This run uses the ASAP7 PDK with modified .lib files. The gates' delay, capacitance and power values were changed, so the results differ from those of the original ASAP7. The other PDK files (.lef, .gds, wire RC) are unchanged.

$ cat src/rtl/uart_host_ctrl.sv
// ---------------------------------------------------------------------------
// uart_host_ctrl
//
// Host-side initiator for the Core_UART parallel bus. Converts a valid/ready
// TX byte stream into single-cycle UART write strobes. Converts UART receive
// events into a valid/ready RX stream backed by one holding register, because
// Core_UART has no FIFOs of its own. Also drives the static line
// configuration and keeps sticky error flags.
//
// Ports
//   CLK, RESET             clock, synchronous active-high reset
//   tx_data/valid/ready    TX byte stream in (tx_ready is combinational)
//   rx_data/err/valid/ready RX byte stream out, err = {framing, parity}
//   err_clr                clears ovf/par/frm sticky flags
//   ovf/par/frm_sticky     sticky error indications
//   UART_BAUD_VAL, UART_BIT8, UART_PARITY_EN, UART_ODD_N_EVEN
//                          static configuration, taken from the parameters
//   UART_CSN/WEN/OEN       registered active-low bus strobes
//   UART_DATA_IN           registered write data to the UART
//   UART_DATA_OUT          read data from the UART
//   UART_TXRDY/RXRDY/OVERFLOW/PARITY_ERR/FRAMING_ERR
//                          UART status inputs
// ---------------------------------------------------------------------------
module uart_host_ctrl #(
   parameter logic [12:0] BAUD_DIV   = 13'd53,
   parameter bit          BIT8       = 1'b1,
   parameter bit          PARITY_EN  = 1'b0,
   parameter bit          ODD_N_EVEN = 1'b0,
   parameter int          RD_HOLD    = 2,
   parameter int          TX_GUARD   = 2
) (
   input  logic        CLK,
   input  logic        RESET,
   // TX stream
   input  logic [7:0]  tx_data,
   input  logic        tx_valid,
   output logic        tx_ready,
   // RX stream
   output logic [7:0]  rx_data,
   output logic [1:0]  rx_err,
   output logic        rx_valid,
   input  logic        rx_ready,
   // error flags
   input  logic        err_clr,
   output logic        ovf_sticky,
   output logic        par_sticky,
   output logic        frm_sticky,
   // static UART configuration
   output logic [12:0] UART_BAUD_VAL,
   output logic        UART_BIT8,
   output logic        UART_PARITY_EN,
   output logic        UART_ODD_N_EVEN,
   // UART parallel bus
   output logic        UART_CSN,
   output logic        UART_WEN,
   output logic        UART_OEN,
   output logic [7:0]  UART_DATA_IN,
   input  logic [7:0]  UART_DATA_OUT,
   input  logic        UART_TXRDY,
   input  logic        UART_RXRDY,
   input  logic        UART_OVERFLOW,
   input  logic        UART_PARITY_ERR,
   input  logic        UART_FRAMING_ERR
);

   // Shared counter for the read hold, the write guard and the post-read wait.
   localparam int CNT_W = 8;

   typedef enum logic [2:0] {
      S_IDLE,
      S_WR,
      S_WR_GUARD,
      S_RD,
      S_RD_DONE
   } state_t;

   state_t             r_state;
   logic [CNT_W-1:0]   r_cnt;
   logic               r_csn;
   logic               r_wen;
   logic               r_oen;
   logic [7:0]         r_data_in;
   logic [7:0]         r_rx_data;
   logic [1:0]         r_rx_err;
   logic               r_rx_valid;
   logic               r_ovf;
   logic               r_par;
   logic               r_frm;

   logic               w_rd_req;
   logic               w_tx_ready;
   logic               w_tx_fire;
   logic               w_rx_fire;
   logic               w_rd_last;
   logic [7:0]         w_rx_byte;

   // A read is only worth issuing when the holding register is free; if it
   // is occupied the byte stays in the UART and OVERFLOW reports any loss.
   assign w_rd_req   = UART_RXRDY & ~r_rx_valid;

   // Reads win over writes, so a pending read masks tx_ready.
   assign w_tx_ready = (r_state == S_IDLE) & UART_TXRDY & ~w_rd_req;
   assign w_tx_fire  = tx_valid & w_tx_ready;
   assign w_rx_fire  = r_rx_valid & rx_ready;
   assign w_rd_last  = (r_state == S_RD) && (r_cnt == CNT_W'(RD_HOLD - 1));

   // In 7-bit mode the UART's bit 7 is not part of the character.
   assign w_rx_byte  = BIT8 ? UART_DATA_OUT : {1'b0, UART_DATA_OUT[6:0]};

   always_ff @(posedge CLK) begin
      if (RESET) begin
         r_state    <= S_IDLE;
         r_cnt      <= '0;
         r_csn      <= 1'b1;
         r_wen      <= 1'b1;
         r_oen      <= 1'b1;
         r_data_in  <= 8'h00;
         r_rx_data  <= 8'h00;
         r_rx_err   <= 2'b00;
         r_rx_valid <= 1'b0;
         r_ovf      <= 1'b0;
         r_par      <= 1'b0;
         r_frm      <= 1'b0;
      end else begin
         // A set in the same cycle as err_clr keeps the flag set.
         r_ovf <= UART_OVERFLOW | (r_ovf & ~err_clr);
         r_par <= (w_rd_last & UART_PARITY_ERR)  | (r_par & ~err_clr);
         r_frm <= (w_rd_last & UART_FRAMING_ERR) | (r_frm & ~err_clr);

         if (w_rx_fire) begin
            r_rx_valid <= 1'b0;
         end

         case (r_state)
            S_IDLE: begin
               if (w_rd_req) begin
                  r_state <= S_RD;
                  r_csn   <= 1'b0;
                  r_oen   <= 1'b0;
                  r_cnt   <= '0;
               end else if (w_tx_fire) begin
                  r_state   <= S_WR;
                  r_csn     <= 1'b0;
                  r_wen     <= 1'b0;
                  r_data_in <= tx_data;
               end
            end

            // Single-cycle write strobe.
            S_WR: begin
               r_state <= S_WR_GUARD;
               r_csn   <= 1'b1;
               r_wen   <= 1'b1;
               r_cnt   <= '0;
            end

            // TXRDY lags the write inside the UART, so it is not trusted
            // until the guard interval has elapsed.
            S_WR_GUARD: begin
               if (r_cnt == CNT_W'(TX_GUARD - 1)) begin
                  r_state <= S_IDLE;
               end else begin
                  r_cnt <= r_cnt + 1'b1;
               end
            end

            // OEN held low RD_HOLD cycles; data sampled on the last one.
            S_RD: begin
               if (w_rd_last) begin
                  r_state    <= S_RD_DONE;
                  r_csn      <= 1'b1;
                  r_oen      <= 1'b1;
                  r_cnt      <= '0;
                  r_rx_data  <= w_rx_byte;
                  r_rx_err   <= {UART_FRAMING_ERR, UART_PARITY_ERR};
                  r_rx_valid <= 1'b1;
               end else begin
                  r_cnt <= r_cnt + 1'b1;
               end
            end

            // Give RXRDY time to fall so the same byte is not read twice;
            // bounded at four cycles in case it never drops.
            S_RD_DONE: begin
               if (!UART_RXRDY || (r_cnt == CNT_W'(3))) begin
                  r_state <= S_IDLE;
               end else begin
                  r_cnt <= r_cnt + 1'b1;
               end
            end

            default: begin
               r_state <= S_IDLE;
               r_csn   <= 1'b1;
               r_wen   <= 1'b1;
               r_oen   <= 1'b1;
            end
         endcase
      end
   end

   assign tx_ready        = w_tx_ready;
   assign rx_data         = r_rx_data;
   assign rx_err          = r_rx_err;
   assign rx_valid        = r_rx_valid;
   assign ovf_sticky      = r_ovf;
   assign par_sticky      = r_par;
   assign frm_sticky      = r_frm;

   assign UART_BAUD_VAL   = BAUD_DIV;
   assign UART_BIT8       = BIT8;
   assign UART_PARITY_EN  = PARITY_EN;
   assign UART_ODD_N_EVEN = ODD_N_EVEN;

   assign UART_CSN        = r_csn;
   assign UART_WEN        = r_wen;
   assign UART_OEN        = r_oen;
   assign UART_DATA_IN    = r_data_in;

endmodule

$ cat config.mk
export PLATFORM = asap7
export DESIGN_NAME = uart_host_ctrl
export DESIGN_NICKNAME = d
export VERILOG_FILES = /design/src/rtl/uart_host_ctrl.sv
export SDC_FILE = /design/constraint.sdc
export NUM_CORES = 1
export LEC_CHECK = 0
export BUFFER_PORTS_ARGS = -buffer_cell BUFx2_ASAP7_75t_R
export CORE_MARGIN = 2
export CORE_UTILIZATION = 50
export CORNER = TC
export DETAILED_ROUTE_END_ITERATION = 8
export PLACE_DENSITY_LB_ADDON = 0.15
export SLEW_MARGIN = 20
export SYNTH_ARGS = -nofsm -noshare
export SYNTH_HDL_FRONTEND = slang
export SYNTH_SLANG_ARGS = --single-unit
export TC_NLDM_LIB_FILES = /design/modified/asap7sc7p5t_AO_RVT_TT_nldm_211120.lib /design/modified/asap7sc7p5t_INVBUF_RVT_TT_nldm_220122.lib /design/modified/asap7sc7p5t_OA_RVT_TT_nldm_211120.lib /design/modified/asap7sc7p5t_SIMPLE_RVT_TT_nldm_211120.lib /design/modified/asap7sc7p5t_SEQ_RVT_TT_nldm_220123.lib
$ cat constraint.sdc
# times in ps, capacitances in fF
create_clock -name CLK -period 570 [get_ports CLK]
set_input_delay 28.5 -clock CLK [delete_from_list [all_inputs] [get_ports CLK]]
set_output_delay 28.5 -clock CLK [all_outputs]
set_load 5 [all_outputs]
$ cat asap7_excerpts/config.mk
# Some lines of asap7/config.mk
# A value set with ?= is a default, which the design's own settings replace.
export DONT_USE_CELLS          = *x1p*_ASAP7* *xp*_ASAP7*
export DONT_USE_CELLS          += SDF* ICG*
export IO_PLACER_H             ?= M4
export IO_PLACER_V             ?= M5
export PLACE_DENSITY ?= 0.60
export MIN_ROUTING_LAYER       ?= M2
export MIN_CLK_ROUTING_LAYER   ?= M4
export MAX_ROUTING_LAYER       ?= M7
$ cat asap7_excerpts/tech.lef
# Some lines of asap7/lef/asap7_tech_1x_201209.lef
LAYER M1
  TYPE ROUTING ;
  DIRECTION VERTICAL ;
  PITCH 0.036 ;
  WIDTH 0.018 ;
END M1
LAYER M2
  TYPE ROUTING ;
  DIRECTION HORIZONTAL ;
  WIDTH 0.018 ;
  PITCH 0.045 0.036 ;
END M2
LAYER M3
  TYPE ROUTING ;
  DIRECTION VERTICAL ;
  PITCH 0.036 ;
  WIDTH 0.018 ;
END M3
LAYER M4
  TYPE ROUTING ;
  DIRECTION HORIZONTAL ;
  PITCH 0.048 ;
  WIDTH 0.024 ;
END M4
LAYER M5
  TYPE ROUTING ;
  DIRECTION VERTICAL ;
  PITCH 0.048 ;
  WIDTH 0.024 ;
END M5
LAYER M6
  TYPE ROUTING ;
  DIRECTION HORIZONTAL ;
  PITCH 0.064 ;
  WIDTH 0.032 ;
END M6
LAYER M7
  TYPE ROUTING ;
  DIRECTION VERTICAL ;
  PITCH 0.064 ;
  WIDTH 0.032 ;
  TYPE ROUTING ;
  DIRECTION VERTICAL ;
END M7
# Some lines of asap7/lef/asap7sc7p5t_28_R_1x_220121a.lef
SITE asap7sc7p5t
  CLASS CORE ;
  SIZE 0.054 BY 0.270 ;
END asap7sc7p5t
$ cat asap7_excerpts/setRC.tcl
# Some lines of asap7/setRC.tcl
# Resistance in kohm and capacitance in fF, per um of wire. Final timing uses extracted values instead.
set_layer_rc -layer M2 -resistance 4.62311E-02 -capacitance 1.84542E-01
set_layer_rc -layer M3 -resistance 3.63251E-02 -capacitance 1.53955E-01
set_layer_rc -layer M4 -resistance 2.03083E-02 -capacitance 1.89434E-01
set_layer_rc -layer M5 -resistance 1.93005E-02 -capacitance 1.71593E-01
set_layer_rc -layer M6 -resistance 1.18619E-02 -capacitance 1.76146E-01
set_layer_rc -layer M7 -resistance 1.25311E-02 -capacitance 1.47030E-01
set_wire_rc -signal -resistance 3.23151E-02 -capacitance 1.73323E-01
set_wire_rc -clock -resistance 5.13971E-02 -capacitance 1.44549E-01
$ cat asap7_excerpts/modified/cells.lib
/* modified .lib (not the original values) */
/* Excerpt of the modified library that the flow read. It holds, for a selection of cell families,
   the type with the most total area after synthesis of the first run. Some cells of the worst setup
   path after layout of the first run are included. Delay tables are given for some arcs of that
   path, cut to the rows and columns near its slews and loads. Further tables are examples, with
   their first few index points only. All files have the units and conditions of the first.
   Everything else is left out. */
/* /design/modified/asap7sc7p5t_AO_RVT_TT_nldm_211120.lib (modified) */
library (asap7sc7p5t_AO_RVT_TT_nldm_211120) {
  delay_model : table_lookup;
  capacitive_load_unit (1,ff);
  leakage_power_unit : "1pW";
  time_unit : "1ps";
  voltage_unit : "1V";
  input_threshold_pct_fall : 50;
  input_threshold_pct_rise : 50;
  nom_voltage : 0.7;
  output_threshold_pct_fall : 50;
  output_threshold_pct_rise : 50;
  slew_lower_threshold_pct_fall : 10;
  slew_lower_threshold_pct_rise : 10;
  slew_upper_threshold_pct_fall : 90;
  slew_upper_threshold_pct_rise : 90;
  lu_table_template (delay_template_7x7_x1) {
    variable_1 : input_net_transition;
    variable_2 : total_output_net_capacitance;
  }
  cell (AO21x1_ASAP7_75t_R) {
    area : 0.08748;
    leakage_power () {
      value : 203.839;
    }
    pin (Y) {
      direction : output;
      function : "(A1 * A2) + (B)";
      max_capacitance : 46.08;
      timing () {
        related_pin : "A1";
        timing_sense : positive_unate;
        timing_type : combinational;
        cell_rise (delay_template_7x7_x1) {
          index_1 ("5, 10, 20");
          index_2 ("0.72, 1.44");
          values ( \
            "24.233, 28.9894", \
            "25.8432, 30.5973", \
            "28.801, 33.5601" \
          );
        }
      }
    }
    pin (A1) {
      direction : input;
      capacitance : 0.472621;
    }
    pin (A2) {
      direction : input;
      capacitance : 0.484517;
    }
    pin (B) {
      direction : input;
      capacitance : 0.485126;
    }
  }
}
/* /design/modified/asap7sc7p5t_INVBUF_RVT_TT_nldm_220122.lib (modified) */
library (asap7sc7p5t_INVBUF_RVT_TT_nldm_211120) {
  lu_table_template (delay_template_7x7_x1) {
    variable_1 : input_net_transition;
    variable_2 : total_output_net_capacitance;
  }
  power_lut_template (power_template_7x7_x1) {
    variable_1 : input_transition_time;
    variable_2 : total_output_net_capacitance;
  }
  cell (BUFx2_ASAP7_75t_R) {
    area : 0.0729;
    leakage_power () {
      value : 140.519;
    }
    pin (Y) {
      direction : output;
      function : "A";
      max_capacitance : 92.16;
      timing () {
        related_pin : "A";
        timing_sense : positive_unate;
        timing_type : combinational;
        cell_rise (delay_template_7x7_x1) {
          index_1 ("80, 160");
          index_2 ("2.88, 5.76, 11.52");
          values ( \
            "70.0482, 81.1993, 102.341", \
            "88.215, 99.5487, 120.74" \
          );
        }
      }
      internal_power () {
        related_pin : "A";
        rise_power (power_template_7x7_x1) {
          index_1 ("5, 10");
          index_2 ("1.44, 2.88, 5.76");
          values ( \
            "0.279807, 0.293187, 0.30527", \
            "0.273938, 0.286208, 0.299891" \
          );
        }
      }
    }
    pin (A) {
      direction : input;
      capacitance : 0.443452;
    }
  }
  cell (INVx1_ASAP7_75t_R) {
    area : 0.04374;
    leakage_power () {
      value : 57.8094;
    }
    pin (Y) {
      direction : output;
      function : "!A";
      max_capacitance : 46.08;
      timing () {
        related_pin : "A";
        timing_sense : negative_unate;
        timing_type : combinational;
        cell_rise (delay_template_7x7_x1) {
          index_1 ("5, 10");
          index_2 ("0.72, 1.44");
          values ( \
            "8.01229, 11.4158", \
            "10.0913, 13.4744" \
          );
        }
      }
    }
    pin (A) {
      direction : input;
      capacitance : 0.495942;
    }
  }
}
/* /design/modified/asap7sc7p5t_OA_RVT_TT_nldm_211120.lib (modified) */
library (asap7sc7p5t_OA_RVT_TT_nldm_211120) {
  lu_table_template (delay_template_7x7_x1) {
    variable_1 : input_net_transition;
    variable_2 : total_output_net_capacitance;
  }
  power_lut_template (power_template_7x7_x1) {
    variable_1 : input_transition_time;
    variable_2 : total_output_net_capacitance;
  }
  cell (OA211x2_ASAP7_75t_R) {
    area : 0.11664;
    leakage_power () {
      value : 183.797;
    }
    pin (Y) {
      direction : output;
      function : "(A1 * B * C) + (A2 * B * C)";
      max_capacitance : 92.16;
      timing () {
        related_pin : "A1";
        timing_sense : positive_unate;
        timing_type : combinational;
        cell_rise (delay_template_7x7_x1) {
          index_1 ("5, 10, 20");
          index_2 ("1.44, 2.88, 5.76");
          values ( \
            "38.2923, 44.3864, 54.561", \
            "40.3433, 46.4449, 56.6075", \
            "44.8484, 50.928, 61.0606" \
          );
        }
      }
      internal_power () {
        related_pin : "C";
        when : "(!A1 * A2 * B)";
        rise_power (power_template_7x7_x1) {
          index_1 ("5, 10");
          index_2 ("1.44, 2.88");
          values ( \
            "0.156908, 0.162062", \
            "0.155264, 0.160534" \
          );
        }
      }
    }
    pin (A1) {
      direction : input;
      capacitance : 0.468568;
    }
    pin (A2) {
      direction : input;
      capacitance : 0.496232;
    }
    pin (B) {
      direction : input;
      capacitance : 0.37806;
    }
    pin (C) {
      direction : input;
      capacitance : 0.388276;
    }
  }
}
/* /design/modified/asap7sc7p5t_SIMPLE_RVT_TT_nldm_211120.lib (modified) */
library (asap7sc7p5t_SIMPLE_RVT_TT_nldm_211120) {
  lu_table_template (delay_template_7x7_x1) {
    variable_1 : input_net_transition;
    variable_2 : total_output_net_capacitance;
  }
  cell (AND3x1_ASAP7_75t_R) {
    area : 0.08748;
    leakage_power () {
      value : 98.7448;
    }
    pin (Y) {
      direction : output;
      function : "(A * B * C)";
      max_capacitance : 46.08;
      timing () {
        related_pin : "B";
        timing_sense : positive_unate;
        timing_type : combinational;
        cell_rise (delay_template_7x7_x1) {
          index_1 ("40, 80");
          index_2 ("5.76, 11.52");
          values ( \
            "85.0957, 122.165", \
            "95.0823, 132.528" \
          );
        }
      }
      timing () {
        related_pin : "C";
        timing_sense : positive_unate;
        timing_type : combinational;
        cell_rise (delay_template_7x7_x1) {
          index_1 ("40, 80, 160");
          index_2 ("0.72, 1.44, 2.88");
          values ( \
            "46.8791, 53.0741, 63.6726", \
            "54.0792, 60.4041, 71.1998", \
            "64.2785, 70.9341, 82.0117" \
          );
        }
      }
    }
    pin (A) {
      direction : input;
      capacitance : 0.548472;
    }
    pin (B) {
      direction : input;
      capacitance : 0.514304;
    }
    pin (C) {
      direction : input;
      capacitance : 0.51363;
    }
  }
  cell (NAND2x1_ASAP7_75t_R) {
    area : 0.08748;
    leakage_power () {
      value : 188.857;
    }
    pin (Y) {
      direction : output;
      function : "(!A) + (!B)";
      max_capacitance : 46.08;
      timing () {
        related_pin : "A";
        timing_sense : negative_unate;
        timing_type : combinational;
        cell_rise (delay_template_7x7_x1) {
          index_1 ("5, 10, 20");
          index_2 ("0.72, 1.44, 2.88");
          values ( \
            "18.8863, 24.2812, 34.8035", \
            "22.0084, 27.5803, 38.0675", \
            "28.6663, 34.1332, 44.7503" \
          );
        }
      }
    }
    pin (A) {
      direction : input;
      capacitance : 0.980281;
    }
    pin (B) {
      direction : input;
      capacitance : 0.980428;
    }
  }
  cell (NOR2x1_ASAP7_75t_R) {
    area : 0.08748;
    leakage_power () {
      value : 149.354;
    }
    pin (Y) {
      direction : output;
      function : "(!A * !B)";
      max_capacitance : 46.08;
      timing () {
        related_pin : "A";
        timing_sense : negative_unate;
        timing_type : combinational;
        cell_rise (delay_template_7x7_x1) {
          index_1 ("5, 10");
          index_2 ("0.72, 1.44");
          values ( \
            "15.0038, 19.5394", \
            "17.4345, 22.0059" \
          );
        }
      }
    }
    pin (A) {
      direction : input;
      capacitance : 0.801088;
    }
    pin (B) {
      direction : input;
      capacitance : 0.813744;
    }
  }
  cell (OR3x1_ASAP7_75t_R) {
    area : 0.08748;
    leakage_power () {
      value : 125.459;
    }
    pin (Y) {
      direction : output;
      function : "(A) + (B) + (C)";
      max_capacitance : 46.08;
      timing () {
        related_pin : "A";
        timing_sense : positive_unate;
        timing_type : combinational;
        cell_rise (delay_template_7x7_x1) {
          index_1 ("5, 10");
          index_2 ("0.72, 1.44, 2.88");
          values ( \
            "19.824, 24.3838, 33.0492", \
            "22.3208, 26.872, 35.5511" \
          );
        }
      }
    }
    pin (A) {
      direction : input;
      capacitance : 0.455462;
    }
    pin (B) {
      direction : input;
      capacitance : 0.425858;
    }
    pin (C) {
      direction : input;
      capacitance : 0.426078;
    }
  }
  cell (TIEHIx1_ASAP7_75t_R) {
    area : 0.04374;
    leakage_power () {
      value : 0.89437;
    }
    pin (H) {
      direction : output;
      function : "1";
    }
  }
  cell (XOR2x2_ASAP7_75t_R) {
    area : 0.16038;
    leakage_power () {
      value : 385.265;
    }
    pin (Y) {
      direction : output;
      function : "(A * !B) + (!A * B)";
      max_capacitance : 92.16;
      timing () {
        related_pin : "A";
        timing_sense : positive_unate;
        timing_type : combinational;
        when : "!B";
        cell_rise (delay_template_7x7_x1) {
          index_1 ("5, 10, 20");
          index_2 ("1.44, 2.88");
          values ( \
            "30.2365, 35.3645", \
            "31.8199, 36.9444", \
            "34.7559, 39.8565" \
          );
        }
      }
    }
    pin (A) {
      direction : input;
      capacitance : 0.911629;
    }
    pin (B) {
      direction : input;
      capacitance : 0.962311;
    }
  }
}
/* /design/modified/asap7sc7p5t_SEQ_RVT_TT_nldm_220123.lib (modified) */
library (asap7sc7p5t_SEQ_RVT_TT_nldm_220123) {
  lu_table_template (delay_template_7x7) {
    variable_1 : input_net_transition;
    variable_2 : total_output_net_capacitance;
  }
  power_lut_template (passive_power_template_7x1) {
    variable_1 : input_transition_time;
  }
  cell (DFFHQNx1_ASAP7_75t_R) {
    area : 0.2916;
    leakage_power () {
      value : 457.177;
    }
    pin (QN) {
      direction : output;
      function : "IQN";
      max_capacitance : 46.08;
      timing () {
        related_pin : "CLK";
        timing_sense : non_unate;
        timing_type : rising_edge;
        cell_rise (delay_template_7x7) {
          index_1 ("20, 40, 80");
          index_2 ("2.88, 5.76");
          values ( \
            "78.9177, 95.1521", \
            "85.5163, 101.745", \
            "94.5844, 110.819" \
          );
        }
      }
    }
    pin (CLK) {
      direction : input;
      capacitance : 0.469989;
      internal_power () {
        when : "(!D * !QN)";
        fall_power (passive_power_template_7x1) {
          index_1 ("5, 10");
          values ( \
            "0.539407, 0.536181" \
          );
        }
      }
    }
    pin (D) {
      direction : input;
      capacitance : 0.553234;
    }
    ff (IQN,IQNN) {
      clocked_on : "CLK";
      next_state : "!D";
    }
  }
}
(results with the modified .lib)
-- Use of the excerpt's cells after synthesis of the first run
- cells by type (cell ; count ; total area (sq um)):
    DFFHQNx1 ; 36 ; 10.498
    BUFx2 ; 44 ; 3.208
    OA211x2 ; 19 ; 2.216
    INVx1 ; 41 ; 1.793
    AO21x1 ; 19 ; 1.662
    AND3x1 ; 10 ; 0.875
    NOR2x1 ; 8 ; 0.700
    NAND2x1 ; 6 ; 0.525
    OR3x1 ; 6 ; 0.525
    XOR2x2 ; 1 ; 0.160
    TIEHIx1 ; 1 ; 0.044
    types not in the excerpt (18) ; 60 ; 6.926
    all cells ; 251 ; 29.131

-- Worst setup path after layout of the first run, arc by arc
With extracted wires. A load is pins plus wire; the timer also models wire resistance, so a delay can differ from the table's value at that load.
- kind: reg2out
- clock arrival at the launching flip-flop: 96.8 ps
- arcs (cell ; pins ; edges ; input wire delay (ps) ; input transition (ps) ; load capacitance (fF) ; cell delay (ps)):
    DFFHQNx1 ; CLK to QN ; rise to rise ; 0.0 ; 57.5 ; 5.69 ; 105.0
    AND3x1 ; C to Y ; rise to rise ; 0.6 ; 75.4 ; 2.61 ; 68.1
    AND3x1 ; B to Y ; rise to rise ; 0.4 ; 48.9 ; 7.70 ; 99.2
    BUFx2 ; A to Y ; rise to rise ; 0.6 ; 122.7 ; 5.40 ; 89.2
- arrival time: 460.6 ps
- required time: 541.5 ps
- path slack: 80.9 ps

(results with the modified .lib)
==> impl_metrics.toml, run 1 <==
[status]
status = "finished, final reports clean"

[timing]
slew_viol_final = 0
finalCritPeriodShare_pct = 85.81
worst_slew_pin_slew_ps = 207.8
finalHoldViolations = 0
max_freq_mhz = 2044
finalCriticalPeriod_ps = 489.1
finalSetupTns_ps = 0
setup_viol = 0
relSlewSlack_pct = 35.08
rsz0062_at_grt = "false"
skew_ps = 7.545

[route]
initialDrtViolationCount = 119
wirelength_um = 633
viasPerCell = 6.321
wire_per_inst_um = 1.798
wl_m2_um = 250
dr_wl_m4_um = 58
m3_length_um = 285
ant_nets = 0
first_pass_iters = 4
drc_errors = 0
vias = 2225

[floorplanning]
die_h_um = 11.63
coreArea_um2 = 55.11
start_util_pct = 52.86
ios = 68
dieArea_um2 = 135.3
core.rowCount = 27
die_w_um = 11.63

[setup_path]
crit_family = "simple AND/OR/NAND/NOR gates"
startpoint_type = "flop"
rrSetupSlack_ps = 101
worst-r2r-cell-count = 6
crit_fanout = 10
crit_type = "reg2out"
path_depth = 3
cp.buffers_inverters = 1
r2r_end = "rx_valid$_SDFF_PP0_"
cp_slowest_stage_delay_ps = 105
cp_cell_sequence = "AND3x1 -> AND3x1 -> BUFx2"
r2r-start = "r_cnt[6]$_SDFFE_PP0P_"
cpMostUsedCell = "AND3x1"
critPathSlowestCell = "DFFHQNx1"
endpoint_kind = "output pin"
crit_path_end = "tx_ready"
cp_data_arrival_time_ps = 461
required_ps = 542
worstSetupStartpoint = "r_state[2]$_SDFFE_PP0P_"

[clocking]
clk_latency_ps = 98
cts_resized = 0
htreeDepth = 2
clk_pin_slew_worst_paths_ps = 65
cts_setup_buffers = 0
cts_inserted_buffers = 5
cts_root_buf = "BUFx2"
cts_tree = "built"
clockBufferDepth = 2
clock_sinks = 36

[cells_and_area]
diodes = 0
final_area_um2 = 33.27
drive_above_1_share_pct = 42.28
syn_to_final_growth_pct = 14.21
fin_nets = 323

[global_route]
grt_overflow_total = 0
grt_use_total_pct = 5.564
grt_pass1_vias = 2045
grt_max_degree = 33
grt_pass1_wl_um = 994

[logic_synthesis]
yosysWarnings = 1
synth_area_leader_cell = "DFFHQNx1"
yosys.cell_types.count = 29
synth_area_per_cell_um2 = 0.1161
ys_ff_latch = 36
synth_area_um2 = 29.13
synth.area.top_cells = "DFFHQNx1, BUFx2, OA211x2, INVx1, AO21x1"
synthesis.instances = 251
synth-main-ff-cell = "DFFHQNx1"
yosysMostFrequentCell = "BUFx2"
seq_area_frac_synth_pct = 36.04
async_flop_share_pct = 0
synthTopCellsByCount = "BUFx2, INVx1, DFFHQNx1"
synth.top_cell.area_share_pct = 36.04

[run]
drv_cap = 0

[pwr]
p_per_area_mw_per_mm2 = 5428
ir_drop_uv = 1351
p_leak_nw = 42.53

[placement]
dp_hpwl_um = 454
port_buffers = 51
dpl_cell_area_um2 = 30.31
gp_congestion = 0.5324

[worst_hold_path]
hold_path.class = "in2reg"
[cell usage in the layout, fill, tap and decap left out, drive strengths merged]
cell     n
AND5     1
AO21    19
BUF     91
OA222    1
AOI21    3
NOR2     8
XOR2     1
AO32     8
AOI211   2
AOI22    1
TIEHI    5
AND4     4
OA211   19
OR3      6
NAND2    7
OR2      3
OR4      1
OA21     3
AO221    6
AND3    10
DFFHQN  36
TIELO   11
AND2     5
AO22     5
INV     42
[layout make-up]
class,instances,area [um^2]
Timing Repair Buffer,84,6.138
Multi-Input combinational cell,113,11.94
Inverter,41,1.793
Fill cell,286,21.84
Tie cell,16,0.6998
Clock inverter,1,0.05832
Tap cell,54,1.575
Clock buffer,7,0.5686
Sequential cell,36,10.50
[worst register-to-register path, stage delays in order, from the launching register on]
cell	delay (ps)
DFFHQNx1	86
AND4x1	62
AND4x2	101
NAND2x1	87
OA21x2	60
NOR2x1	16
BUFx2	42
[how the worst min path moves through the flow]
| stage | from | end | slack (ps) | depth (start not counted) |
|---|---|---|---|---|
| floorplan | UART_OVERFLOW | ovf_sticky$_SDFF_PP0_ | 48 | 1 |
| global placement | UART_OVERFLOW | ovf_sticky$_SDFF_PP0_ | 80 | 2 |
| detailed placement | UART_OVERFLOW | ovf_sticky$_SDFF_PP0_ | 80 | 2 |
| CTS | RESET | UART_WEN$_SDFFE_PP1P_ | 3 | 2 |
| global route | RESET | UART_WEN$_SDFFE_PP1P_ | 0.2 | 2 |
| finish | UART_DATA_OUT[2] | rx_data[2]$_SDFFE_PP0P_ | 6 | 3 |
[through the flow]
step	worst slack, ps	total power, mW	hold slack, ps	utilization, %	instances
5_1_grt	55.12	0.1864	0.1927	60.37	352
3_3_place_gp	113.1	0.1293	79.76	55.00	312
6_report	80.86	0.1806	5.622	60.37	352
2_1_floorplan	126.7	0.1304	47.65	-	265
3_5_place_dp	112.5	0.1294	80.25	55.00	312
4_1_cts	78.42	0.1793	3.022	59.31	344
[routing by layer]
metal / track usage, % / vias to the layer above / part of all wire [%]
M7: 0 / - / 0
M6: 0 / 0 / 0
M5: 2.140 / 0 / 5.8
M4: 2.260 / 42 / 9.2
M3: 10.39 / 147 / 45
M2: 12.39 / 1156 / 39
M1: - / 880 / -
[cells by family after synthesis]
logic type | Yosys count | synth area share, %
other | 2 | 0.3003
XOR/XNOR | 1 | 0.5506
AND/OR/NAND/NOR | 45 | 14.11
AO/OA/AOI/OAI | 67 | 26.33
flip-flops | 36 | 36.04
buffers and inverters | 100 | 22.67
[power breakdown]
group          switching (mW)  total [mW]  leakage, nW  internal (mW)
Sequential            0.00252      0.0780         15.8         0.0755
Combinational          0.0266      0.0536         26.1         0.0270
Clock                  0.0243      0.0490        0.655         0.0247
Total                  0.0534       0.181         42.5          0.127
[sequential cells by signal (all words and copies together) (netlist names), 2 cells and up]
signal and count:
UART_DATA_IN 8, r_cnt 8, r_state 3, rx_data 8
rx_err 2
[repair_timing]
action                                  4_1_cts  5_1_grt
endpoints found under the setup margin        0        0
hold endpoints to repair                     22        8
hold buffers                                 24        8
(Power assumes the default switching activity.)
==> run 2: changes to the inputs <==
- BUFFER_PORTS_ARGS: -buffer_cell BUFx2_ASAP7_75t_R -> unset
- CORE_UTILIZATION: 50 -> 45
- DONT_BUFFER_PORTS: unset -> 1
- clock period: 570 -> 620 ps (I/O delays scaled with it)
(results with the modified .lib)
==> impl_metrics.toml, run 2 (synthesis results as in run 1) <==
[cells_and_area]
layout_commonest_cell = "BUFx2"
final_area_um2 = 30.90
layout.cells.most_common_list = "BUFx2, INVx1, DFFHQNx1"
fin_nets = 289
drive_above_1_share_pct = 34.85
diodes = 0
final_cells = 322
syn_to_final_growth_pct = 6.055

[timing]
finalSetupTns_ps = 0
finalHoldViolations = 0
finalCriticalPeriod_ps = 512.3
relSlewSlack_pct = 35.12
finalCritPeriodShare_pct = 82.64
skew_ps = 8.490
worst_slew_pin_slew_ps = 207.6
holdWs_ps = 12.75
slew_viol_final = 0
rsz0062_at_grt = "false"
max_freq_mhz = 1952
setup_viol = 0

[pwr]
ir_drop_uv = 1042
p_leak_nw = 39.76
p_per_area_mw_per_mm2 = 5086

[floorplanning]
core.rowCount = 29
die_w_um = 12.05
start_util_pct = 46.55
coreArea_um2 = 62.58
die_h_um = 12.05
dieArea_um2 = 145.1
ios = 68

[setup_path]
worst-r2r-cell-count = 5
endpoint_kind = "flop"
r2r-start = "r_state[2]$_SDFFE_PP0P_"
cp_data_arrival_time_ps = 614
crit_fanout = 12
r2r_end = "UART_DATA_IN[1]$_SDFFE_PP0P_"
crit_type = "reg2reg"
rrSetupSlack_ps = 108
startpoint_type = "flop"
required_ps = 722

[run]
drv_cap = 0

[status]
status = "finished, final reports clean"

[clocking]
clk_pin_slew_worst_paths_ps = 62
cts_tree = "built"
clk_latency_ps = 100
cts_root_buf = "BUFx2"
cts_inserted_buffers = 5
clockBufferDepth = 2
htreeDepth = 2
clock_sinks = 36

[route]
drc_errors = 0
initialDrtViolationCount = 75
wirelength_um = 635
ant_nets = 0
first_pass_iters = 3
vias = 2074
wire_per_inst_um = 1.972
viasPerCell = 6.441

[placement]
dp_cells = 264
port_buffers = 0
dpl_cell_area_um2 = 26.62
gp_congestion = 0.5175
dp_hpwl_um = 469.2

[global_route]
grt_use_total_pct = 5.114
grt_max_degree = 33
grt_pass1_wl_um = 979
grt_pass1_vias = 1939
grt_overflow_total = 0

[worst_hold_path]
hold_start = "UART_DATA_OUT[1]"
hold_path.class = "in2reg"
hold_depth = 3
hold_path_end = "rx_data[1]$_SDFFE_PP0P_"
## run 2: worst max-delay path by stage
stage,from,to,slack (ps),cells past startpoint
after floorplan,r_cnt[2]$_SDFFE_PP0P_,r_cnt[1]$_SDFFE_PP0P_,177,7
after global placement,r_state[2]$_SDFFE_PP0P_,r_state[1]$_SDFFE_PP0P_,147,5
after detailed placement,r_state[2]$_SDFFE_PP0P_,r_state[1]$_SDFFE_PP0P_,141,5
after CTS,r_state[2]$_SDFFE_PP0P_,UART_DATA_IN[1]$_SDFFE_PP0P_,112,5
after global routing,r_state[2]$_SDFFE_PP0P_,UART_DATA_IN[1]$_SDFFE_PP0P_,93,5
final,r_state[2]$_SDFFE_PP0P_,UART_DATA_IN[1]$_SDFFE_PP0P_,108,5
## run 2: metal layers
layer / vias up / global-route usage, % / wire length, um
M1: 812 / - / -
M2: 1071 / 10.10 / 232
M3: 149 / 10.33 / 293
M4: 42 / 2.375 / 70
M5: 0 / 2.050 / 39
M6: 0 / 0 / 0
M7: - / 0 / 0
## run 2: through the flow
stage                     setup slack [ps]  power (mW)  utilization, %
after global routing                 93.22      0.1618           49.37
after detailed placement             140.9      0.1102           42.54
final                                107.7      0.1571           49.37
after floorplan                      176.7      0.1198               -
after CTS                            111.9      0.1571           49.14
after global placement               146.9      0.1100           42.54
## run 2: where the power goes
part	total, mW	switching, mW	leakage (nW)	internal, mW
registers	0.0716	0.00223	15.8	0.0694
clock network	0.0424	0.0230	0.677	0.0193
logic	0.0431	0.0236	23.3	0.0195
## run 2: layout make-up
type,count,area [um^2]
clock buffers,6,0.4666
clock inverters,2,0.1604
fillers,326,31.68
inverters,41,1.793
multi-input cells,113,11.94
flip-flops and latches,36,10.50
well taps,58,1.691
tie cells,16,0.6998
repair buffers,50,3.645
## run 2: what timing repair did
item | 4_1_cts | 5_1_grt
setup buffers | 0 | 0
hold buffers | 48 | 2
resized for setup | 0 | 0
endpoints found under the hold margin | 33 | 2
## run 2: critical path: stages, from the launching register on
cell and delay [ps]:
DFFHQNx1 105, AND3x1 66, AND3x1 127, NAND2x2 86, OA211x2 85, BUFx2 44
==> run 3: changes to the inputs <==
- ABC_AREA: unset -> 1
- clock period: 620 -> 450 ps (I/O delays scaled with it)
(results with the modified .lib)
==> impl_metrics.toml, run 3 <==
[route]
viasPerCell = 5.474
drc_errors = 0
vias = 2080
first_pass_iters = 2
initialDrtViolationCount = 59
wirelength_um = 616
ant_nets = 0
wire_per_inst_um = 1.621

[timing]
worst_slew_pin_slew_ps = 180.4
finalCriticalPeriod_ps = 423.1
slew_viol_final = 0
rsz0062_at_grt = "false"
setup_viol = 0
finalHoldViolations = 0
relSlewSlack_pct = 43.63
finalSetupTns_ps = 0
finalCritPeriodShare_pct = 94.03
fin_ws_ps = 26.86
skew_ps = 9.134
max_freq_mhz = 2363

[worst_hold_path]
hold_path.class = "in2reg"

[pwr]
p_leak_nw = 46.85
ir_drop_uv = 1991
p_per_area_mw_per_mm2 = 6703
p_total_uw = 240.6

[floorplanning]
coreArea_um2 = 63.00
dieArea_um2 = 146.7
start_util_pct = 47.00
die_w_um = 12.11
die_h_um = 12.11
core.rowCount = 29
ios = 68

[logic_synthesis]
synth.top_cell.area_share_pct = 35.45
synth-main-ff-cell = "DFFHQNx1"
synth_area_per_cell_um2 = 0.1194
yosysMostFrequentCell = "INVx1"
yosysWarnings = 1
ys_ff_latch = 36
synth_area_leader_cell = "DFFHQNx1"
seq_area_frac_synth_pct = 35.45
yosys.cell_types.count = 25
synthTopCellsByCount = "INVx1, DFFHQNx1, OA21x2"
synth.area.top_cells = "DFFHQNx1, OA21x2, AOI21x1, NOR2x1, INVx1"
synthesis.instances = 248
synth_area_um2 = 29.61
async_flop_share_pct = 0

[setup_path]
rrSetupSlack_ps = 27
path_depth = 8
cp_slowest_stage_delay_ps = 112
worst-r2r-cell-count = 8
cp_data_arrival_time_ps = 504
cp_cell_sequence = "NAND2x2 -> NOR2x1 -> INVx1 -> AOI21x1 -> NOR2x2 -> INVx1 -> OA21x2 -> OAI21x1"
r2r_end = "UART_CSN$_SDFFE_PP1P_"
crit_type = "reg2reg"
startpoint_type = "flop"
endpoint_kind = "flop"
required_ps = 531
crit_family = "simple AND/OR/NAND/NOR gates"
critPathSlowestCell = "DFFHQNx2"
worstSetupStartpoint = "r_state[2]$_SDFFE_PP0P_"
crit_fanout = 6
crit_path_end = "UART_CSN$_SDFFE_PP1P_"
cp.buffers_inverters = 2
cpMostUsedCell = "INVx1"
r2r-start = "r_state[2]$_SDFFE_PP0P_"

[cells_and_area]
syn_to_final_growth_pct = 21.22
fin_util_pct = 56.98
fin_nets = 347
layout_commonest_cell = "BUFx2"
diodes = 0
drive_above_1_share_pct = 40.99
layout.cells.most_common_list = "BUFx2, INVx1, DFFHQNx1"

[clocking]
clockBufferDepth = 2
clk_latency_ps = 101
cts_root_buf = "BUFx2"
cts_inserted_buffers = 5
cts_tree = "built"
htreeDepth = 2
clk_pin_slew_worst_paths_ps = 64
clock_sinks = 36

[placement]
gp_congestion = 0.5406
port_buffers = 0
pre_cts_ws_ps = 30.44
dp_hpwl_um = 455.3

[global_route]
grt_use_total_pct = 5.134
grt_max_degree = 20
grt_pass1_wl_um = 987
grt_overflow_total = 0
grt_pass1_vias = 1995

[run]
drv_cap = 0

[status]
status = "finished, final reports clean"
==> run 3: what timing repair did <==
action                                 in CTS  in global routing
resized for setup                           0                  1
endpoints found under the hold margin      34                  1
hold buffers                               68                  1
setup endpoints to repair                   0                  3
setup buffers                               0                  4
==> run 3: metrics by stage <==
stage,hold slack [ps],cells,area [um^2]
6_report,19.60,380,35.90
5_1_grt,13.01,380,35.90
4_1_cts,2.074,375,35.40
3_5_place_dp,21.52,299,29.82
3_3_place_gp,21.97,299,29.82
2_1_floorplan,41.44,262,30.22
==> run 3: worst min path at each step <==
stage | startpoint | to | slack, ps | depth (start not counted)
finish | UART_FRAMING_ERR | rx_err[1]$_SDFFE_PP0P_ | 20 | 4
global route | UART_FRAMING_ERR | rx_err[1]$_SDFFE_PP0P_ | 13 | 4
CTS | err_clr | par_sticky$_SDFF_PP0_ | 2 | 4
detailed placement | RESET | rx_err[0]$_SDFFE_PP0P_ | 22 | 1
global placement | RESET | r_cnt[5]$_SDFFE_PP0P_ | 22 | 1
floorplan | UART_DATA_OUT[0] | rx_data[0]$_SDFFE_PP0P_ | 41 | 1
==> run 3: cell families (layout without fill, tap and decap cells) <==
group	Yosys count	count (layout)	share of synthesized area, %
AOI/OAI and AO/OA	73	73	27.18
xor gates and xnor gates	1	1	0.5416
buffers and inverters	74	134	15.31
DFF	36	36	35.45
other	2	16	0.2954
and+or+nand+nor	62	62	21.22
==> run 3: worst reg2reg max path: stages (launching register included) <==
cell and delay (ps):
DFFHQNx2 112, NAND2x2 57, NOR2x1 39, INVx1 33, AOI21x1 38, NOR2x2 43, INVx1 24, OA21x2 43
OAI21x1 14
==> run 3: final cells by class <==
type | count | area, um^2
flip-flops and latches | 36 | 10.51
multi-input cells | 136 | 14.49
well taps | 58 | 1.691
inverters | 51 | 2.260
tie cells | 16 | 0.6998
repair buffers | 75 | 5.613
clock inverters | 2 | 0.1604
clock buffers | 6 | 0.4666
fillers | 316 | 27.10
==> run 3: where the power goes <==
part	internal [mW]	total (mW)	switching, mW
clock network	0.0267	0.0596	0.0329
logic	0.0340	0.0799	0.0458
registers	0.0972	0.101	0.00398
total	0.158	0.241	0.0827
==> run 3: per-layer routing <==
layer	global-route usage (%)	routed length, um	vias up
M6	0	0	0
M2	10.72	248	1054
M7	0	0	-
M5	2.067	33	0
M3	9.798	278	108
M1	-	-	880
M4	2.496	55	38
